$ cat src/rtl/seven_seg_pkg.sv
// Shared types and constants for the multiplexed four-digit seven-segment scanner.
// Font entries are active-high with segment a in bit 0.
package seven_seg_pkg;

    typedef enum logic {
        BLANK = 1'b0,
        DRIVE = 1'b1
    } slot_state_t;

    // Off levels for active-low pins; active-high builds invert them.
    localparam logic [6:0] OFF_SEG = 7'h7F;
    localparam logic [3:0] OFF_SEL = 4'hF;

    // Index 15 sits leftmost, so entry n is HEX_FONT[n].
    localparam logic [15:0][6:0] HEX_FONT = {
        7'h71, 7'h79, 7'h5E, 7'h39, 7'h7C, 7'h77, 7'h6F, 7'h7F,
        7'h07, 7'h7D, 7'h6D, 7'h66, 7'h4F, 7'h5B, 7'h06, 7'h3F
    };

    typedef struct packed {
        logic [15:0] digits;
        logic [3:0]  dots;
        logic        colon;
    } disp_buf_t;

endpackage

$ cat src/rtl/seven_seg_scanner_hex.sv
// Combinational nibble to seven-segment font lookup.
// The polarity parameter selects whether a lit segment is driven 1 or 0.
module hex_to_seven_seg
    import seven_seg_pkg::*;
#(
    parameter bit ACTIVE_LOW = 1'b1
) (
    input  logic [3:0] i_nibble,
    output logic [6:0] o_seg
);

    assign o_seg = ACTIVE_LOW ? ~HEX_FONT[i_nibble] : HEX_FONT[i_nibble];

endmodule

$ cat src/rtl/seven_seg_scanner.sv
// Four-digit multiplexed seven-segment driver with double-buffered digits,
// per-slot blanking and a frame_done pulse on every frame commit.
module seven_seg_scanner
    import seven_seg_pkg::*;
#(
    parameter int unsigned CLK_DIV        = 1000,
    parameter int unsigned BLANK_CYCLES   = 16,
    parameter bit          SEG_ACTIVE_LOW = 1'b1,
    parameter bit          SEL_ACTIVE_LOW = 1'b1
) (
    input  logic        clk,
    input  logic        reset_in,
    input  logic        enable_in,
    input  logic        load,
    input  logic [15:0] digits_in,
    input  logic [3:0]  dot_in,
    input  logic        colon_in,
    output logic [6:0]  segments,
    output logic [3:0]  seg_select,
    output logic        seg_colon,
    output logic        seg_dot,
    output logic        frame_done
);

    localparam int unsigned    CW        = (CLK_DIV > 1) ? $clog2(CLK_DIV) : 1;
    localparam logic [CW-1:0]  CNT_LAST  = CW'(CLK_DIV - 1);
    localparam logic [CW-1:0]  CNT_BLANK = CW'(BLANK_CYCLES);
    localparam logic [6:0]     SEG_OFF   = SEG_ACTIVE_LOW ? OFF_SEG : ~OFF_SEG;
    localparam logic [3:0]     SEL_OFF   = SEL_ACTIVE_LOW ? OFF_SEL : ~OFF_SEL;
    localparam logic           LAMP_OFF  = SEG_ACTIVE_LOW;

    logic [CW-1:0] r_cnt;
    logic [1:0]    r_digit;
    slot_state_t   r_state;
    logic          r_force;
    disp_buf_t     r_pend;
    disp_buf_t     r_disp;

    logic          w_wrap;
    logic          w_frame_end;
    logic          w_commit;
    logic [CW-1:0] w_cnt_nxt;
    logic [3:0]    w_nibble;
    logic [6:0]    w_font;
    logic [3:0]    w_sel_hot;
    disp_buf_t     w_in_buf;

    assign w_wrap      = (r_cnt == CNT_LAST);
    assign w_frame_end = w_wrap && (r_digit == 2'd3);
    // r_force covers the first enabled cycle after a disable, so the frame
    // that follows always shows whatever was loaded while dark.
    assign w_commit    = w_frame_end || r_force;
    assign w_cnt_nxt   = w_wrap ? '0 : r_cnt + 1'b1;
    assign w_nibble    = r_disp.digits[{r_digit, 2'b00} +: 4];
    assign w_sel_hot   = 4'b0001 << r_digit;
    assign w_in_buf    = {digits_in, dot_in, colon_in};

    hex_to_seven_seg #(
        .ACTIVE_LOW (SEG_ACTIVE_LOW)
    ) u_font (
        .i_nibble (w_nibble),
        .o_seg    (w_font)
    );

    // r_state tracks the phase of r_cnt; the pins show that phase one edge later.
    always_ff @(posedge clk or negedge reset_in) begin
        if (!reset_in) begin
            r_cnt      <= '0;
            r_digit    <= 2'd0;
            r_state    <= BLANK;
            r_force    <= 1'b0;
            r_pend     <= '0;
            r_disp     <= '0;
            segments   <= SEG_OFF;
            seg_select <= SEL_OFF;
            seg_colon  <= LAMP_OFF;
            seg_dot    <= LAMP_OFF;
            frame_done <= 1'b0;
        end else begin
            if (load) begin
                r_pend <= w_in_buf;
            end
            if (!enable_in) begin
                r_cnt      <= '0;
                r_digit    <= 2'd0;
                r_state    <= BLANK;
                r_force    <= 1'b1;
                segments   <= SEG_OFF;
                seg_select <= SEL_OFF;
                seg_colon  <= LAMP_OFF;
                seg_dot    <= LAMP_OFF;
                frame_done <= 1'b0;
            end else begin
                r_cnt      <= w_cnt_nxt;
                r_state    <= (w_cnt_nxt < CNT_BLANK) ? BLANK : DRIVE;
                frame_done <= w_frame_end;
                if (w_wrap) begin
                    r_digit <= r_digit + 2'd1;
                end
                if (w_commit) begin
                    r_disp  <= load ? w_in_buf : r_pend;
                    r_force <= 1'b0;
                end
                if (r_state == DRIVE) begin
                    segments   <= w_font;
                    seg_select <= SEL_ACTIVE_LOW ? ~w_sel_hot : w_sel_hot;
                    seg_colon  <= r_disp.colon ^ SEG_ACTIVE_LOW;
                    seg_dot    <= r_disp.dots[r_digit] ^ SEG_ACTIVE_LOW;
                end else begin
                    segments   <= SEG_OFF;
                    seg_select <= SEL_OFF;
                    seg_colon  <= LAMP_OFF;
                    seg_dot    <= LAMP_OFF;
                end
            end
        end
    end

endmodule

$ cat config.mk
export PLATFORM = ihp-sg13g2
export DESIGN_NAME = seven_seg_scanner
export DESIGN_NICKNAME = d
export VERILOG_FILES = /design/src/rtl/seven_seg_pkg.sv /design/src/rtl/seven_seg_scanner_hex.sv /design/src/rtl/seven_seg_scanner.sv
export SDC_FILE = /design/constraint.sdc
export NUM_CORES = 1
export LEC_CHECK = 0
export ABC_AREA = 1
export ABC_CLOCK_PERIOD_IN_PS = 2600
export BUFFER_PORTS_ARGS = -buffer_cell sg13g2_buf_2
export CAP_MARGIN = 30
export CORE_MARGIN = 20
export CORE_UTILIZATION = 59
export DETAILED_ROUTE_END_ITERATION = 8
export PLACE_DENSITY = 0.84
export SLEW_MARGIN = 0
export SYNTH_ARGS = -nofsm -noshare
export SYNTH_HDL_FRONTEND = slang
export SYNTH_SLANG_ARGS = --single-unit
export TNS_END_PERCENT = 1
$ cat constraint.sdc
create_clock -name clk -period 2.6 [get_ports clk]
set_clock_uncertainty 0.1 [all_clocks]
set_input_delay 0.39 -clock clk [delete_from_list [all_inputs] [get_ports clk]]
set_output_delay 0.39 -clock clk [all_outputs]
set_load 0.01 [all_outputs]
==> reports/qor.yml, run 1 <==
ctsLongestPathBuffers: 2
period_minus_slack_ns: 1.64
drive_above_1_share_pct: 21.1
p_leak_nw: 208
clock_power_share_pct: 30.7
wl_per_cell_um: 21.9
cts.htree.levels: 4
p_switching_mw: 0.413
fillers: 418
postCtsResizedCells: 0
cts_post_setup_buffers_inserted: 0
hold_buffers: 0
gp_congestion: 0.513
antenna_left: 0
placeableCoreArea_sq_um: 9210
grt.total_usage_pct: 6.81
tightest_slew_ns: 0.260
via_count: 2236
critPathKind: "register to register"
rsz0062_at_grt: "false"
first_global_vias: 2359
seq_area_frac_synth_pct: 60.5
wl_mm: 8.83
syn-num-nets: 346
worstReg2RegEnd: "r_disp[9]"
syn_area_sq_um: 5670
fp.dieH_um: 138
violations: "max-fanout violations"
rr_startpoint: "r_cnt[0]"
crit_end: "r_disp[9]"
clock_sinks: 70
status: "complete, but fails checks"
crit_start: "r_cnt[0]"
finalNetCount: 420
holdCritPathClass: "primary input to register"
area_growth_pct: 15.0
grt_pass1_wl_mm: 14.5
final.period_utilization_pct: 63.2
cp_data_arrival_time_ns: 1.74
cp_max_fo: 8
drc: 0
internal_power_mw: 2.09
min_path_cells: 3
reg2reg_slack_ns: 0.96
combPwrFrac_pct: 6.6
first_pass_iters: 4
syn_inst: 321
maxCapViolCount: 0
crit_path_end_kind: "register"
drv_fanout: 1
design_area_sq_um: 6520
critPathLaunchType: "register"
peakVddDrop_uv: 4980
antenna_found_initial: 0
seqCellArea_sq_um: 3430
worst_ep_required_time_ns: 2.70
p_total_mw: 2.50
pwr_density_cell_nw_per_um2: 383
diodes: 0
multi_input_area_sq_um: 1800
seq_power_share_pct: 62.7
r2r_cells: 12
place_hpwl_mm: 6.67
io_pins: 39
yosysWarnings: 1
stdcell_count: 403
report.final.setup_viol: 0
hold_viol: 0
numCtsBuffers: 17
start_util_pct: 61.6
cts_root_buf: "buf_4"
fmax_ghz: 0.609
p_sw_share_pct: 16.5
well_tap_count: 0
dieArea_sq_um: 19100
overflow: 0
ys_ff_latch: 70
fin_setup_tns_ns: 0
synthDistinctLibCells: 21
place_inst: 376
grt_max_degree: 17
path_clk_slew_ns: 0.03
maxSlewViolCount: 0
cts_tree: "built"
syn_area_per_cell_sq_um: 17.7
rows: 25
io_buffers: 38
drtIter0Drc: 93
vias_per_cell: 5.55
clock_latency_ns: 0.33
max-slew-margin-rel_pct: 89.6
fp.dieW_um: 138
post_dp_cell_area_sq_um: 6070
## synthesized netlist by cell type
| master | number | area, sq um |
|---|---|---|
| mux2_1 | 21 | 381 |
| nor2b_1 | 2 | 18.1 |
| nor2_2 | 2 | 21.8 |
| buf_8 | 4 | 94.3 |
| nand2_2 | 22 | 240 |
| nand2_1 | 44 | 319 |
| nor2_1 | 30 | 218 |
| nand4_1 | 2 | 21.8 |
| a21oi_2 | 1 | 14.5 |
| nand3_1 | 6 | 54.4 |
| inv_1 | 58 | 316 |
| dfrbpq_1 | 70 | 3430 |
| nor3_2 | 1 | 16.3 |
| a21oi_1 | 13 | 118 |
| nand2b_1 | 1 | 9.07 |
| nor2b_2 | 1 | 12.7 |
| buf_1 | 2 | 14.5 |
| nor3_1 | 6 | 54.4 |
| o21ai_1 | 31 | 281 |
| a22oi_1 | 2 | 21.7 |
| inv_2 | 2 | 14.5 |
## cell families (layout without fill, tap and decap cells)
group,Yosys count,in the layout,share of synthesized area (%)
AO/OA/AOI/OAI,47,47,7.68
flip-flops,70,70,60.5
multiplexers,21,21,6.72
AND/OR/NAND/NOR,117,117,17.4
buffers and inverters,66,148,7.74
## stage by stage
step,hold slack (ns),setup WS [ns],utilization (%)
2_1_floorplan,0.156,1.37,-
3_3_place_gp,0.170,1.07,66.0
3_5_place_dp,0.174,0.989,66.0
4_1_cts,0.148,0.941,70.8
5_1_grt,0.143,0.775,70.8
6_report,0.167,0.957,70.8
## final cells by class
type,instances,area share (%)
Inverter,60,5.06
Sequential cell,70,52.6
Clock inverter,10,0.835
Multi-Input combinational cell,185,27.6
Timing Repair Buffer,61,7.87
Clock buffer,17,6.01
## critical path, stage by stage, from the launching register on
cell      delay, ns
dfrbpq_1       0.21
nand2_2        0.08
nor2b_2        0.11
inv_2          0.05
nor2_2         0.06
nand2_2        0.07
nor2_2         0.07
nand2_2        0.06
a21oi_2        0.17
buf_1          0.20
buf_1          0.20
nand2_2        0.07
o21ai_1        0.05
## routing by layer
layer   vias up  GRT usage (%)  wire length [um]
Metal1     1225              -                 -
Metal3       41           10.3              3660
Metal2      970           17.7              4960
Metal5        -              0                 0
Metal4        0          0.195               202
## state kept, by name, indices dropped and copies added, names as in the netlist
signal      cells
r_disp         21
r_pend         21
r_cnt          10
segments        7
seg_select      4
r_digit         2
frame_done      1
r_force         1
r_state         1
seg_colon       1
seg_dot         1
## layout by cell type (no fill, tap or decap)
cell	n
buf_4	1
buf_1	22
buf_8	16
inv_1	68
o21ai_1	31
nand2_1	44
nand2b_1	1
a21oi_1	13
nor2b_1	2
a21oi_2	1
nor3_2	1
nand3_1	6
nand4_1	2
inv_2	2
a22oi_1	2
nor2b_2	1
nor2_2	2
nor2_1	30
nand2_2	22
buf_2	39
dfrbpq_1	70
nor3_1	6
mux2_1	21
## power groups by stage
stage	Clock, mW	Sequential, mW	Combinational, mW
floorplan	0	1.57	0.113
global placement	0	1.58	0.158
detailed placement	0	1.58	0.163
CTS	0.781	1.57	0.167
global route	0.828	1.57	0.186
finish	0.768	1.57	0.165
## worst min path at each step
stage                     startpoint   endpoint  slack, ns
after global routing       dot_in[1]  r_pend[2]       0.14
after floorplan            r_disp[0]  seg_colon       0.16
after CTS                  enable_in   r_cnt[4]       0.15
after global placement      r_cnt[0]   r_cnt[0]       0.17
final                      enable_in   r_cnt[4]       0.17
after detailed placement   r_disp[0]  seg_colon       0.17
Note: power is estimated with default switching activity, not from simulation.
==> run 2, diff against run 1 <==
Settings changed: ABC_AREA 1 to 0, ABC_CLOCK_PERIOD_IN_PS 2600 to 1560, CORE_UTILIZATION 59 to 57, PLACE_DENSITY 0.84 to 0.82.
Clock period 2.6 ns to 1.56 ns, I/O delays scaled along.
==> reports/qor.yml, run 2 <==
synth_area_leaders: "dfrbpq_1 64%, mux2_1 14%, mux4_1 3.5%"
netlist.area_leader.share_pct: 63.6
maxSlewViolCount: 0
first_pass_iters: 4
via_count: 1927
metal4_usage_pct: 0
drive_above_1_share_pct: 18.8
fmax_ghz: 0.696
cp_slowest_cell: "mux4_1"
numCtsBuffers: 17
drc: 0
cts_tree: "built"
critPathLaunchType: "register"
seq_area_frac_synth_pct: 63.6
syn_area_sq_um: 5400
worstReg2RegEnd: "segments[5]"
crit_end: "segments[5]"
tightest_slew_ns: 0.297
grt.total_usage_pct: 5.87
grt_busiest_layer: "Metal2"
holdCritPathClass: "primary input to register"
yosysTopAreaCell: "dfrbpq_1"
drt-metal2-wl_mm: 4.24
metal2_usage_pct: 14.5
final_cell_mix: "70 x dfrbpq_1, 44 x buf_2, 42 x mux2_1, 30 x inv_1, 22 x nor2_1"
well_tap_count: 0
min_path_cells: 2
postCtsResizedCells: 0
p_total_mw: 4.26
wl_per_cell_um: 24.1
grt_pass1_wl_mm: 12.3
fin_setup_tns_ns: 0
rsz0062_at_grt: "false"
io_pins: 39
reg2reg_slack_ns: 0.12
syn_area_per_cell_sq_um: 23.7
place_hpwl_mm: 5.63
path_clk_slew_ns: 0.03
violations: "max-fanout violations"
dieArea_sq_um: 18800
final.period_utilization_pct: 92.1
peakVddDrop_uv: 3350
syn-num-nets: 253
gp_congestion: 0.509
ys_ff_latch: 70
path_buf_inv: 2
ctsLongestPathBuffers: 2
critPathKind: "register to register"
reg_top3: "r_disp: 21 flops, r_pend: 21 flops, r_cnt: 10 flops"
placeableCoreArea_sq_um: 9160
clock_sinks: 70
worst_ep_required_time_ns: 1.65
maxCapViolCount: 0
crit_path_end_kind: "register"
pwr_density_cell_nw_per_um2: 652
wl_mm: 7.82
yosysWarnings: 1
crit_start: "r_digit[1]"
cts_root_buf: "buf_4"
rr_startpoint: "r_digit[1]"
worstSetupPathDepth: 5
diodes: 0
syn_inst: 228
drv_fanout: 1
status: "complete, but fails checks"
report.final.setup_viol: 0
max-slew-margin-rel_pct: 88.1
cpPeakStageDelay_ns: 0.35
r2r_cells: 5
period_minus_slack_ns: 1.44
hold_ws_ns: 0.0146
cp_top_family: "buffers and inverters"
hold_viol: 0
stdcell_count: 325
yosysMostFrequentCell: "dfrbpq_1"
synthDistinctLibCells: 25
grtUsagemetal3_pct: 9.60
fp.dieH_um: 137
wl_metal3_mm: 3.51
cts.htree.levels: 4
vias_per_cell: 5.93
grt_max_degree: 17
antenna_left: 0
finalNetCount: 342
fp.dieW_um: 137
synth_commonest_cells: "70 x dfrbpq_1, 42 x mux2_1, 22 x nor2_1"
area_growth_pct: 21.0
rows: 25
drtIter0Drc: 65
overflow: 0
wl_metal4_um: 69
first_global_vias: 2047
synth_flop_cell: "dfrbpq_1"
clock_latency_ns: 0.33
hold_start: "digits_in[15]"
start_util_pct: 58.9
cp_data_arrival_time_ns: 1.53
place_inst: 283
io_buffers: 38
crit_chain: "buf_1 > mux4_1 > inv_1 > nor2_1 > a221oi_1"
p_leak_nw: 214
antenna_found_initial: 0
final_common_cell: "dfrbpq_1"
cp_max_fo: 7
-- run 2: cell types whose count changed after synthesis, moves of 7 or more --
cell     before  now
nand2_1      44    8
a21oi_1      13    1
inv_1        58   20
nand2_2      22    0
nor2_1       30   22
o21ai_1      31    5
mux2_1       21   42
xnor2_1       0    7
-- run 2: how the worst min path moves through the flow --
stage | endpoint | slack, ns
after floorplan | seg_colon | 0.16
after global placement | seg_colon | 0.17
after detailed placement | seg_colon | 0.17
after CTS | r_pend[2] | 0.002
after global routing | r_pend[15] | 0.001
final | r_pend[20] | 0.01
-- run 2: worst reg2reg max path, stage by stage (launching register included) --
cell and delay, ns:
dfrbpq_1 0.26, buf_1 0.20, mux4_1 0.35, inv_1 0.15, nor2_1 0.08, a221oi_1 0.15
-- run 2: cells by family (layout without fill, tap and decap cells) --
| group | after synthesis | after routing | synth area share, % |
|---|---|---|---|
| AND/OR/NAND/NOR | 59 | 59 | 9.52 |
| XOR/XNOR | 12 | 12 | 3.23 |
| multiplexers | 47 | 47 | 17.7 |
| AO/OA/AOI/OAI | 12 | 12 | 2.62 |
| flip-flops | 70 | 70 | 63.6 |
| buffers and inverters | 28 | 125 | 3.43 |
-- run 2: per-layer routing --
metal,up-vias,share of wire [%]
Metal1,1037,-
Metal2,871,54
Metal3,19,45
Metal4,0,0.88
Metal5,-,0
-- run 2: report_power, final --
group	internal, mW	switching, mW
sequential	2.60	0.0547
combinational	0.185	0.147
clock	0.791	0.478
-- run 2: repair_timing --
action	CTS	global route
setup buffers	0	2
endpoints found under the hold margin	1	12
setup endpoints to repair	0	6
hold buffers	1	12
-- run 2: cell type report --
cell class | instances | area (sq um)
flip-flops and latches | 70 | 3430
fillers | 381 | 2630
multi-input cells | 130 | 1780
repair buffers | 78 | 764
clock buffers | 17 | 392
inverters | 20 | 109
clock inverters | 10 | 54.4
-- run 2: metrics by stage --
stage / instance area [sq um] / worst slack, ns / utilization (%)
after CTS: 6320 / 0.109 / 69.0
after global routing: 6530 / 0.0214 / 71.3
after detailed placement: 5860 / 0.128 / 63.9
after floorplan: 5400 / 0.302 / -
after global placement: 5860 / 0.204 / 63.9
final: 6530 / 0.124 / 71.3
